[src/rtl/mux_scan_sequencer.sv]
// Sweeps a 4:1 bit mux through the enabled channels, settles, samples each one and
// publishes a 4-bit snapshot per sweep, single-shot or continuously.
module mux_scan_sequencer #(
    parameter int DWELL_W    = 8,
    parameter int SETTLE_CYC = 2
) (
    input  logic               clk,
    input  logic               rst,
    input  logic               start,
    input  logic               stop,
    input  logic               continuous,
    input  logic [3:0]         ch_mask,
    input  logic [DWELL_W-1:0] dwell,
    input  logic               mux_out_in,
    output logic               MUX_en,
    output logic [1:0]         MUX_sel,
    output logic [3:0]         sample_data,
    output logic               sample_valid,
    output logic               busy
);

    localparam int SW = (SETTLE_CYC > 1) ? $clog2(SETTLE_CYC) : 1;
    localparam logic [SW-1:0] SETTLE_LOAD = SW'(SETTLE_CYC - 1);

    typedef enum logic [1:0] {IDLE, SETTLE, SAMPLE, ADVANCE} state_t;

    state_t             state, state_nx;
    logic [3:0]         mask_q, mask_nx;
    logic [DWELL_W-1:0] dwell_q, dwell_nx;
    logic [SW-1:0]      settle_cnt, settle_nx;
    logic [DWELL_W-1:0] dwell_cnt, dwell_cnt_nx;
    logic [3:0]         shadow, shadow_nx;
    logic               stop_pending, stop_pending_nx;
    logic [1:0]         sel_nx;
    logic [3:0]         data_nx;
    logic               valid_nx;
    logic [DWELL_W-1:0] dwell_last;
    logic [2:0]         nxt;

    function automatic logic [1:0] lowest_bit(input logic [3:0] m);
        lowest_bit = 2'd0;
        for (int i = 3; i >= 0; i--)
            if (m[i]) lowest_bit = 2'(i);
    endfunction

    // {found, index} of the lowest set mask bit strictly above s
    function automatic logic [2:0] next_above(input logic [3:0] m, input logic [1:0] s);
        next_above = 3'b000;
        for (int i = 3; i >= 0; i--)
            if (m[i] && (i > int'(s))) next_above = {1'b1, 2'(i)};
    endfunction

    // A dwell of 0 behaves as a single sample cycle
    assign dwell_last = (dwell_q == '0) ? '0 : dwell_q - DWELL_W'(1);
    assign nxt        = next_above(mask_q, MUX_sel);

    always_comb begin
        state_nx        = state;
        mask_nx         = mask_q;
        dwell_nx        = dwell_q;
        settle_nx       = settle_cnt;
        dwell_cnt_nx    = dwell_cnt;
        shadow_nx       = shadow;
        stop_pending_nx = stop_pending;
        sel_nx          = MUX_sel;
        data_nx         = sample_data;
        valid_nx        = 1'b0;

        if (stop && (state != IDLE)) stop_pending_nx = 1'b1;

        case (state)
            IDLE: begin
                if (start && (ch_mask != 4'b0000)) begin
                    mask_nx   = ch_mask;
                    dwell_nx  = dwell;
                    shadow_nx = 4'b0000;
                    sel_nx    = lowest_bit(ch_mask);
                    settle_nx = SETTLE_LOAD;
                    state_nx  = SETTLE;
                end
            end
            SETTLE: begin
                if (settle_cnt == '0) begin
                    dwell_cnt_nx = dwell_last;
                    state_nx     = SAMPLE;
                end else begin
                    settle_nx = settle_cnt - SW'(1);
                end
            end
            SAMPLE: begin
                if (dwell_cnt == '0) begin
                    shadow_nx[MUX_sel] = mux_out_in;
                    state_nx           = ADVANCE;
                end else begin
                    dwell_cnt_nx = dwell_cnt - DWELL_W'(1);
                end
            end
            ADVANCE: begin
                if (nxt[2]) begin
                    sel_nx    = nxt[1:0];
                    settle_nx = SETTLE_LOAD;
                    state_nx  = SETTLE;
                end else begin
                    data_nx  = shadow;
                    valid_nx = 1'b1;
                    // A stop landing on the final ADVANCE still ends the run here
                    if (continuous && !stop_pending && !stop) begin
                        mask_nx   = ch_mask;
                        dwell_nx  = dwell;
                        shadow_nx = 4'b0000;
                        if (ch_mask != 4'b0000) begin
                            sel_nx    = lowest_bit(ch_mask);
                            settle_nx = SETTLE_LOAD;
                            state_nx  = SETTLE;
                        end else begin
                            state_nx = IDLE;
                        end
                    end else begin
                        stop_pending_nx = 1'b0;
                        state_nx        = IDLE;
                    end
                end
            end
            default: state_nx = IDLE;
        endcase
    end

    always_ff @(posedge clk) begin
        if (rst) begin
            state        <= IDLE;
            mask_q       <= 4'b0000;
            dwell_q      <= '0;
            settle_cnt   <= '0;
            dwell_cnt    <= '0;
            shadow       <= 4'b0000;
            stop_pending <= 1'b0;
            MUX_en       <= 1'b0;
            MUX_sel      <= 2'd0;
            sample_data  <= 4'b0000;
            sample_valid <= 1'b0;
            busy         <= 1'b0;
        end else begin
            state        <= state_nx;
            mask_q       <= mask_nx;
            dwell_q      <= dwell_nx;
            settle_cnt   <= settle_nx;
            dwell_cnt    <= dwell_cnt_nx;
            shadow       <= shadow_nx;
            stop_pending <= stop_pending_nx;
            MUX_en       <= (state_nx != IDLE);
            MUX_sel      <= sel_nx;
            sample_data  <= data_nx;
            sample_valid <= valid_nx;
            busy         <= (state_nx != IDLE);
        end
    end

endmodule

[config.mk]
export PLATFORM = ihp-sg13g2
export DESIGN_NAME = mux_scan_sequencer
export DESIGN_NICKNAME = d
export VERILOG_FILES = /design/src/rtl/mux_scan_sequencer.sv
export SDC_FILE = /design/constraint.sdc
export NUM_CORES = 1
export LEC_CHECK = 0
export BUFFER_PORTS_ARGS = -buffer_cell sg13g2_buf_4
export CORE_ASPECT_RATIO = 0.5
export CORE_UTILIZATION = 40
export CTS_CLUSTER_SIZE = 5
export DETAILED_ROUTE_END_ITERATION = 8
export GPL_TIMING_DRIVEN = 0
export PLACE_DENSITY_LB_ADDON = 0.25
export SETUP_SLACK_MARGIN = 0.3
export SLEW_MARGIN = 20
export SYNTH_ARGS = -nofsm -noshare
export SYNTH_HDL_FRONTEND = slang
export SYNTH_SLANG_ARGS = --single-unit
[constraint.sdc]
create_clock -name clk -period 3.1 [get_ports clk]
set_input_delay 0.465 -clock clk [delete_from_list [all_inputs] [get_ports clk]]
set_output_delay 0.465 -clock clk [all_outputs]
set_load 0.01 [all_outputs]
### Word-level counts from Yosys, hierarchy flattened

Cells that the tools add are included.

* flip-flop bits (word level): 36
* word-level logic and storage cells: 109

* bitwise operators: 2
* $lt $le $gt $ge: 5
* mux-type cells: 50
* reduce and logical (&&, ||, !) cells: 27
* equal/unequal tests: 11
* $add $sub $neg: 3

Operators with widths (count)
* $mux W8: 6
* $pmux W8 S2: 2
* $mux W4: 7
* $mux W2: 13
* $logic_not A8 Y1: 2
* $sub A8 B1 Y8 const B: 2
* $mux W1: 12
* $ne A2 B2 Y1 const B: 6
* $pmux W4 S3: 1
* $reduce_and A4 Y1: 3
* $mux W3: 3
* $logic_and A1 B1 Y1: 8
* $pmux W2 S4: 1
* $pmux W4 S2: 1
* $reduce_bool A2 Y1: 4
* $ne A3 B3 Y1 const B: 2
* $reduce_bool A3 Y1: 2
* $reduce_and A5 Y1: 1
* $bwmux W4: 1
* $eq A2 B2 Y1 const B: 2
* $gt A2 B2 Y1 const A: 2
* $pmux W2 S2: 1
* $reduce_bool A4 Y1: 1
* $lt A2 B3 Y1 const B: 1
* other kinds (12): 14

### Longest topological paths before layout

Gate-level depths: netlist of the first run.

* depth in word-level cells: 8
* depth in mapped cells: 7

### Worst setup path before layout of the first run

Ideal clock, no wire load.

* path kind: input -> register
* from: input ch_mask[3]
* to: register dwell_q[0]
* library setup time: 122 ps
* slack: 1841 ps
* arrival time: 1138 ps
* data required time: 2978 ps
* buffers on the path: 1
* stages: 5
* cells stage by stage: nor4_2 -> nor3_1 -> nor2_2 -> buf_4 -> mux2_1

* longest elaborated chain between the ends: 4

RTL lines
* start: declaration: line 12 `input logic [3:0] ch_mask,`
* $reduce_bool A4 Y1: line 73 `if (start && (ch_mask != 4'b0000)) begin`
* $logic_and A1 B1 Y1: line 73
* $ne A2 B2 Y1 (no source line)
* $reduce_and A4 Y1 (no source line)
* end signal: assignment: line 145 `dwell_q <= dwell_nx;`
* end: declaration: line 29 `logic [DWELL_W-1:0] dwell_q, dwell_nx;`

No other way between the ends.
A chain may end at the register's enable or synchronous reset.

### Worst setup path after layout of the first run

* from: register MUX_sel[0]
* to: register dwell_q[7]

* longest elaborated chain between the ends: 7
* elaborated cells on any way between the ends: 11

RTL lines
* start: declaration: line 16 `output logic [1:0] MUX_sel,`
* start signal: assignment: line 151 `MUX_sel <= sel_nx;`
* $gt A2 B2 Y1: line 50 `if (m[i] && (i > int'(s))) next_above = {1'b1, 2'(i)};`
* $logic_and A1 B1 Y1: line 50
* $mux W3 (2 in a row): line 50
* $mux W3 (*): line 50
* $ne A2 B2 Y1 (no source line) (*)
* $reduce_and A4 Y1 (no source line) (*)

Mark *: on every way between the ends. The rest lies on a longest branch, timed or not.

==> flow_summary.yaml, run 1 <==
power_and_ir_drop:
  p_comb_frac: 0.216
  p_sw_frac: 0.230
  p_int_w: 0.00103
  leakagePower_nw: 317
  switchingPower_w: 0.000307
  power_frac_clock: 0.260
  ir_drop_uv: 2110
  power.density_mw_per_mm2: 277
  seq_power_share: 0.524
clock_network:
  cts_tree: "built"
  clkLatencyLatePin_ns: 0.17
  cts_root_buffer: "buf_8"
  cts_sinks: 35
  numCtsBuffers: 9
  cts_resized: 0
  postCtsSetupBuffers: 0
  holdBufCountCts: 0
  h-tree-depth: 3
  path_clk_slew_ns: 0.03
  max-clock-path-buffers: 2
synth:
  yosys.area.top_type: "dfrbpq_1"
  yosys_most_used_dff: "dfrbpq_1"
  syn_avg_cell_area_um2: 15.8
  synth_compound_area_frac: 0.141
  synth_xor_area_frac: 0.00374
  synthMuxAreaShare: 0.0701
  synth_area_mm2: 0.00388
  syn_inst: 246
  synthTopCellsByArea: "dfrbpq_1 (44%), mux2_1 (7.0%), nor2b_1 (6.1%), o21ai_1 (4.9%), a21oi_1 (4.2%)"
  synth_seq_area_share: 0.441
  yosysWarnings: 1
  yosys.area_share.simple: 0.300
  synth_cell_types: 35
  synth_comb_area_leader: "simple AND/OR/NAND/NOR gates"
  netlist.area_leader.share: 0.441
  yosys_register_bits: 35
route:
  metal3_length_um: 3160
  drt-metal2-wl_um: 3840
  drt_wl_total_um: 7190
  ant_nets: 0
  dr_wl_metal4_um: 195
  drt_pre_antenna_iters: 4
  drcViolationCount: 0
  first_iter_violations: 142
  post_drt_wl_per_cell_um: 21.9
  drt-vias-per-instance: 5.83
  num_vias: 1918
layout:
  syn_to_final_growth_pct: 23.7
  final_cell_mix: "dfrbpq_1 (35), tiehi (35), buf_4 (28)"
  utilization: 0.509
  fin_nets: 344
  diodes: 0
  layout-drive-gt1-share: 0.167
sta:
  max_slew_margin: 0.876
  hold_violations: 0
  fin_skew_ns: 0.00324
  tightest_slew_ns: 0.310
  period_minus_slack_ns: 1.63
  setup_violations: 0
  rsz0062_at_grt: "false"
  fmax_mhz: 615
  fin_tns_setup_ns: 0
  period_share: 0.525
  setup_ws_ns: 1.47
  drv_fanout: 0
  finalMaxSlewViolations: 0
setup_path:
  crit_path_frequent_cell: "buf_1"
  crit_buf_inv: 4
  path_class: "reg2reg"
  cpLargestDelayFamily: "buffers and inverters"
  critPathCaptureType: "flip-flop"
  crit_required_ns: 3.15
  cp.arrival_ns: 1.67
  start_kind: "flip-flop"
  cp_cell_sequence: "nand2b_2 > a22oi_1 > buf_2 > buf_1 > nor3_1 > nor2_2 > buf_4 > buf_1 > mux2_1"
  slowest_stage: "dfrbpq_1"
  max_stage_delay_ns: 0.24
  crit_fanout: 8
run:
  max-cap-violations: 0
global_routing:
  grt_pass1_wl_um: 11900
  grt_max_degree: 9
  overflow: 0
  grtUsageTotal: 0.0563
  grt_pass1_vias: 1983
  antenna_found_initial: 0
floorplan:
  core_mm2: 0.00944
  die_w_um: 174
  die-area_mm2: 0.0183
  ioPinCount: 27
  die_h_um: 105
  tap_cells: 0
  initial_utilization: 0.412
  rows: 18
run_status:
  status: "finished clean"
place:
  place_ws_ns: 1.38
  portBuffers: 25
  gp_congestion: 0.472
  hpwlAfterDp_um: 5760
min_path:
  hp-class: "reg2reg"
## per-layer routing
metal / part of all wire / track usage
Metal5: 0 / 0
Metal2: 0.53 / 0.144
Metal4: 0.027 / 0
Metal3: 0.44 / 0.0888
## worst paths after layout
| check | start | endpoint | slack, ns | depth (start not counted) |
|---|---|---|---|---|
| min | sample_data[2] | sample_data[2] | 0.31 | 2 |
| max reg2reg | MUX_sel[0] | dwell_q[7] | 1.47 | 9 |
| max | MUX_sel[0] | dwell_q[7] | 1.47 | 9 |
| min reg2reg | sample_data[2] | sample_data[2] | 0.31 | 2 |
## cell usage after synthesis, types with 3 or more instances
library cell,n
a21o_1,6
a21oi_1,18
a221oi_1,4
a22oi_1,4
and2_1,7
buf_1,5
buf_4,3
dfrbpq_1,35
inv_1,8
mux2_1,15
nand2_1,12
nand2b_1,7
nand3_1,5
nand3b_1,3
nor2_1,22
nor2_2,5
nor2b_1,26
nor3_1,9
nor4_1,4
nor4_2,4
o21ai_1,21
or2_1,3
or3_1,4
## worst register-to-register path, stage delays in order, from the launching register on
cell and delay, ns:
dfrbpq_1 0.24, nand2b_2 0.16, a22oi_1 0.10, buf_2 0.10, buf_1 0.17, nor3_1 0.10
nor2_2 0.09, buf_4 0.12, buf_1 0.22, mux2_1 0.21
## final cells by class
| type | count | area [um^2] |
|---|---|---|
| inverter | 8 | 43.5 |
| clock buffer | 9 | 212 |
| clock inverter | 5 | 27.2 |
| multi-input combinational | 191 | 2000 |
| fill | 531 | 4630 |
| timing repair buffer | 35 | 435 |
| sequential | 35 | 1710 |
| tie | 35 | 254 |
| buffer | 11 | 122 |
## logic make-up (layout without fill, tap and decap cells)
family / count (synthesis) / count (layout)
compound gates: 54 / 54
buf+inv: 19 / 68
other cells: 1 / 35
mux: 15 / 15
flops: 35 / 35
simple gates: 121 / 121
xor+xnor: 1 / 1
## metrics by stage
step                      total power, W  hold slack, ns  area, um^2  cells
after CTS                        0.00134           0.309        4810    329
final                            0.00133           0.305        4810    329
after global placement          0.000974           0.287        4490    305
after detailed placement        0.000990           0.302        4570    315
after floorplan                 0.000907           0.276        4130    280
after global routing             0.00139           0.323        4810    329
## power by group through the flow
| stage | clock (W) | combinational [W] | sequential (W) |
|---|---|---|---|
| 3_5_place_dp | 0 | 0.000286 | 0.000703 |
| 2_1_floorplan | 0 | 0.000210 | 0.000696 |
| 5_1_grt | 0.000372 | 0.000317 | 0.000703 |
| 3_3_place_gp | 0 | 0.000272 | 0.000702 |
| 6_report | 0.000346 | 0.000289 | 0.000699 |
| 4_1_cts | 0.000353 | 0.000287 | 0.000698 |
## registers in the layout (all words and copies together) (netlist names), 2 cells and up
| name | cells |
|---|---|
| dwell_cnt | 8 |
| dwell_q | 8 |
| sample_data | 4 |
| shadow | 4 |
| mask_q | 3 |
| MUX_sel | 2 |
| state | 2 |
Note: power is estimated with default switching activity, not from simulation.
==> inputs of run 2 (changes only) <==
- ABC_AREA: not set -> 1
- clock period: 3.1 -> 1.4 ns (I/O delays scaled with it)
==> run 2 against run 1 <==
Synthesized area decreased by 7.2%; die area fell by 5.3%; sequential share of layout area down 1.3 points; routed wire length is 1.9% lower; register-to-register slack worse by 1.3 ns; clock-buffer cell count grew 2; sequential power increased by 130%; worst hold slack got worse by 0.19 ns; critical path depth grew 5; critical endpoint is now MUX_sel[1]; largest power group unchanged.
==> flow_summary.yaml, run 2 <==
clock_network:
  cts_sinks: 35
  cts_tree: "built"
  cts_root_buffer: "buf_4"
  max-clock-path-buffers: 2
  numCtsBuffers: 9
  path_clk_slew_ns: 0.04
  clkLatencyLatePin_ns: 0.23
  h-tree-depth: 3
  holdBufCountCts: 0
layout:
  utilization: 0.582
  layout_commonest_cell: "buf_1"
  layout-drive-gt1-share: 0.229
  syn_to_final_growth_pct: 39.0
  fin_nets: 406
  diodes: 0
  reg_top3: "dwell_cnt x8, dwell_q x8"
  num-fill-cells: 483
  final_cell_mix: "buf_1 (50), inv_1 (40), buf_4 (37)"
setup_path:
  r2r_setup_slack_ns: 0.15
  start_kind: "flip-flop"
  crit_start: "MUX_sel[1]"
  path_class: "reg2reg"
  critPathCaptureType: "flip-flop"
  worstReg2RegStart: "MUX_sel[1]"
  crit_fanout: 4
  crit_required_ns: 1.52
  r2r_cells: 14
  cp.arrival_ns: 1.37
synth:
  synth_area_mm2: 0.00361
  netlist.area_leader.share: 0.476
  syn_inst: 261
  ys_top_cells_by_count: "inv_1 (39), dfrbpq_1 (35), nand2_1 (33)"
  yosysMostFrequentCell: "inv_1"
  yosys_register_bits: 35
  yosys.area.top_type: "dfrbpq_1"
  yosysWarnings: 1
  syn_avg_cell_area_um2: 13.8
  synthTopCellsByArea: "dfrbpq_1 (48%), o21ai_1 (8.1%), a21oi_1 (7.5%), nand2_1 (6.6%), inv_1 (5.9%)"
  synth_seq_area_share: 0.476
  synth_cell_types: 25
  yosys_most_used_dff: "dfrbpq_1"
sta:
  period_share: 0.894
  hold_violations: 0
  setup_violations: 0
  tightest_slew_ns: 0.223
  rsz0062_at_grt: "true"
  period_minus_slack_ns: 1.25
  setup_ws_ns: 0.148
  fmax_mhz: 799
  fin_tns_setup_ns: 0
  fin_skew_ns: 0.00757
  finalMaxSlewViolations: 0
  whs_ns: 0.116
  max_slew_margin: 0.911
  drv_fanout: 0
floorplan:
  rows: 17
  die_h_um: 102
  ioPinCount: 27
  die_w_um: 169
  tap_cells: 0
  die-area_mm2: 0.0173
  core_mm2: 0.00861
  initial_utilization: 0.419
min_path:
  holdPathStages: 2
  hp-class: "in2reg"
  worstHoldStart: "rst"
global_routing:
  grt_pass1_vias: 1956
  overflow: 0
  grt_max_degree: 9
  antenna_found_initial: 0
  grt_pass1_wl_um: 11700
  grtUsageTotal: 0.0591
power_and_ir_drop:
  power_frac_clock: 0.165
  ir_drop_uv: 3520
  p_sw_frac: 0.267
  leakagePower_nw: 252
  power.density_mw_per_mm2: 621
  p_comb_frac: 0.316
  seq_power_share: 0.520
  switchingPower_w: 0.000831
  p_int_w: 0.00228
route:
  drt_pre_antenna_iters: 4
  ant_nets: 0
  drt_wl_total_um: 7060
  num_vias: 2019
  drt-vias-per-instance: 5.14
  drcViolationCount: 0
  post_drt_wl_per_cell_um: 18.0
  first_iter_violations: 104
place:
  hpwlAfterDp_um: 4910
  place_ws_ns: -0.111
  gp_congestion: 0.464
  portBuffers: 26
run:
  max-cap-violations: 0
run_status:
  status: "finished clean"
==> run 2: path summary, 6_finish.rpt <==
path | endpoint
worst max register to register | MUX_sel[1]
worst min-delay path | shadow[3]
worst min register to register | sample_data[2]
worst max-delay path | MUX_sel[1]
==> run 2: per-layer routing <==
metal | wire length [um] | global-route usage | share of wire | up-vias
Metal1 | - | - | - | 1103
Metal4 | 367 | 0.000790 | 0.052 | 2
Metal2 | 3630 | 0.155 | 0.51 | 848
Metal5 | 41 | 0 | 0.0058 | -
Metal3 | 3020 | 0.0884 | 0.43 | 66
==> run 2: cells by family (layout without fill, tap and decap cells) <==
| logic type | after synthesis | in the layout | share of synthesized area |
|---|---|---|---|
| AOI/OAI and AO/OA | 66 | 66 | 0.169 |
| xor gates and xnor gates | 4 | 4 | 0.0161 |
| buffers and inverters | 46 | 144 | 0.0825 |
| DFF | 35 | 35 | 0.476 |
| other | 1 | 35 | 0.00201 |
| and+or+nand+nor | 109 | 109 | 0.255 |
==> run 2: through the flow <==
| step | area [um^2] | total power [W] | std cells |
|---|---|---|---|
| 2_1_floorplan | 3860 | 0.00211 | 295 |
| 3_3_place_gp | 4240 | 0.00226 | 321 |
| 3_5_place_dp | 4290 | 0.00229 | 328 |
| 4_1_cts | 4870 | 0.00305 | 381 |
| 5_1_grt | 5010 | 0.00330 | 393 |
| 6_report | 5010 | 0.00311 | 393 |
==> run 2: cell type report <==
type / instances / area, um^2 / area share
repair buffers: 82 / 882 / 0.176
clock inverters: 5 / 27.2 / 0.00543
flip-flops and latches: 35 / 1720 / 0.344
tie cells: 35 / 254 / 0.0507
plain buffers: 7 / 85.3 / 0.0170
inverters: 39 / 220 / 0.0438
clock buffers: 11 / 145 / 0.0290
multi-input cells: 179 / 1670 / 0.334
==> run 2: what timing repair did <==
action,CTS,global route
setup buffers,37,12
endpoints found under the setup margin,32,31
resized for setup,28,14
pin swaps,28,21
==> run 2: power groups by stage <==
stage	combinational (W)	clock, W	sequential [W]
2_1_floorplan	0.000490	0	0.00162
5_1_grt	0.00109	0.000575	0.00163
3_5_place_dp	0.000661	0	0.00163
4_1_cts	0.000901	0.000533	0.00161
3_3_place_gp	0.000632	0	0.00163
6_report	0.000982	0.000512	0.00162
==> run 2: critical path, cell delays in order (launching register included) <==
cell	delay, ns
dfrbpq_2	0.21
inv_2	0.06
a22oi_1	0.09
buf_1	0.09
buf_1	0.06
buf_1	0.07
buf_1	0.07
buf_1	0.07
buf_1	0.06
buf_1	0.07
nor2_1	0.04
a22oi_1	0.11
nor2_2	0.05
a21oi_2	0.06
nor2_1	0.03
==> inputs of run 3 (changes only) <==
- ABC_AREA: 1 -> not set
==> run 3 against run 2 <==
Die area is 5.6% higher; combinational power down 15%; setup slack better by 0.13 ns; clock power rose by 51%; clock-buffer cell count decreased by 2; fmax rose by 11%; final cell count shrank 5.3%; clock skew shrank 0.0033 ns; total power grew 1.4%.
==> flow_summary.yaml, run 3 (synthesis results as in run 1) <==
place:
  hpwlAfterDp_um: 5760
  portBuffers: 25
  gp_congestion: 0.472
  dp_cells: 315
  postPlaceCellArea_mm2: 0.00457
floorplan:
  ioPinCount: 27
  rows: 18
  die-area_mm2: 0.0183
  tap_cells: 0
  die_w_um: 174
  die_h_um: 105
  core_mm2: 0.00944
  initial_utilization: 0.412
clock_network:
  numCtsBuffers: 9
  h-tree-depth: 3
  cts_root_buffer: "buf_8"
  cts_tree: "built"
  cts_sinks: 35
  clkLatencyLatePin_ns: 0.17
  max-clock-path-buffers: 2
  holdBufCountCts: 0
  path_clk_slew_ns: 0.03
layout:
  final_cell_mix: "buf_1 (45), tiehi (35), buf_4 (28)"
  utilization: 0.567
  diodes: 0
  reg_top3: "dwell_cnt x8, dwell_q x8"
  syn_to_final_growth_pct: 37.9
  fin_nets: 387
  stdcell_area_mm2: 0.00536
  layout-drive-gt1-share: 0.228
  num-fill-cells: 510
  final_cell_count_no_fill: 372
  layout_commonest_cell: "buf_1"
global_routing:
  grt_pass1_vias: 2116
  grt_max_degree: 9
  grtUsageTotal: 0.0593
  antenna_found_initial: 0
  grt_pass1_wl_um: 12600
  overflow: 0
route:
  drt-metal2-wl_um: 4210
  first_iter_violations: 141
  dr_wl_metal4_um: 295
  num_vias: 2051
  drt_pre_antenna_iters: 4
  metal3_length_um: 3280
  post_drt_wl_per_cell_um: 20.9
  ant_nets: 0
  drt-vias-per-instance: 5.51
  drt_wl_total_um: 7790
  drcViolationCount: 0
sta:
  drv_fanout: 0
  setup_violations: 0
  max_slew_margin: 0.897
  period_share: 0.803
  fin_skew_ns: 0.00428
  rsz0062_at_grt: "true"
  tightest_slew_ns: 0.258
  finalMaxSlewViolations: 0
  fmax_mhz: 889
  hold_violations: 0
  period_minus_slack_ns: 1.12
setup_path:
  cp.arrival_ns: 1.17
  crit_required_ns: 1.45
  path_class: "reg2reg"
  crit_fanout: 8
  critPathCaptureType: "flip-flop"
  start_kind: "flip-flop"
power_and_ir_drop:
  leakagePower_nw: 291
  switchingPower_w: 0.000737
  ir_drop_uv: 6130
  seq_power_share: 0.491
  p_int_w: 0.00242
  p_sw_frac: 0.234
  power_frac_clock: 0.245
  power_w: 0.00315
  p_comb_frac: 0.264
  power.density_mw_per_mm2: 589
run_status:
  status: "finished clean"
min_path:
  hp-class: "in2reg"
run:
  max-cap-violations: 0
[run 3: per-layer routing]
metal,vias to the layer above,global-route usage,share of wire
Metal1,1111,-,-
Metal2,894,0.150,0.54
Metal3,46,0.0929,0.42
Metal4,0,0.00285,0.038
Metal5,-,0,0
[run 3: worst paths after layout]
| kind | slack [ns] | cells after the start | from | endpoint |
|---|---|---|---|---|
| max | 0.28 | 10 | MUX_sel[1] | dwell_q[7] |
| min reg2reg | 0.31 | 2 | sample_data[2] | sample_data[2] |
| min | 0.30 | 3 | rst | dwell_cnt[1] |
| max reg2reg | 0.28 | 10 | MUX_sel[1] | dwell_q[7] |
[run 3: critical path: stages (launching register included)]
cell and delay (ns):
dfrbpq_2 0.18, buf_8 0.08, buf_16 0.07, a22oi_1 0.07, buf_2 0.10, buf_8 0.07, nor3_2 0.03, nor2_2 0.08
buf_8 0.10, buf_16 0.07, mux2_1 0.15
[run 3: what timing repair did]
item,in CTS,in global routing
gates cloned,0,0
hold endpoints to repair,0,0
gates resized for setup,26,16
pin swaps,9,20
endpoints found under the setup margin,33,30
setup buffers,26,17
[run 3: per-stage QoR]
stage | setup TNS (ns) | setup slack (ns) | hold slack [ns]
floorplan | 0 | 0.308 | 0.276
global placement | 0 | 0.152 | 0.287
CTS | 0 | 0.260 | 0.279
detailed placement | -1.82 | -0.231 | 0.302
finish | 0 | 0.275 | 0.301
global route | 0 | 0.216 | 0.292
[run 3: layout make-up]
cell class	count	area, um^2	share of cell area
inverter	8	43.5	0.00813
clock inverter	5	27.2	0.00508
sequential	35	1730	0.324
clock buffer	9	212	0.0396
timing repair buffer	78	907	0.169
multi-input combinational	191	2050	0.382
buffer	11	131	0.0244
tie	35	254	0.0474
[run 3: power by group through the flow]
stage          Sequential (W)  Clock [W]  Combinational [W]
6_report              0.00155   0.000772           0.000834
5_1_grt               0.00156   0.000823           0.000911
4_1_cts               0.00155   0.000781           0.000772
3_5_place_dp          0.00156          0           0.000634
3_3_place_gp          0.00155          0           0.000603
2_1_floorplan         0.00154          0           0.000466
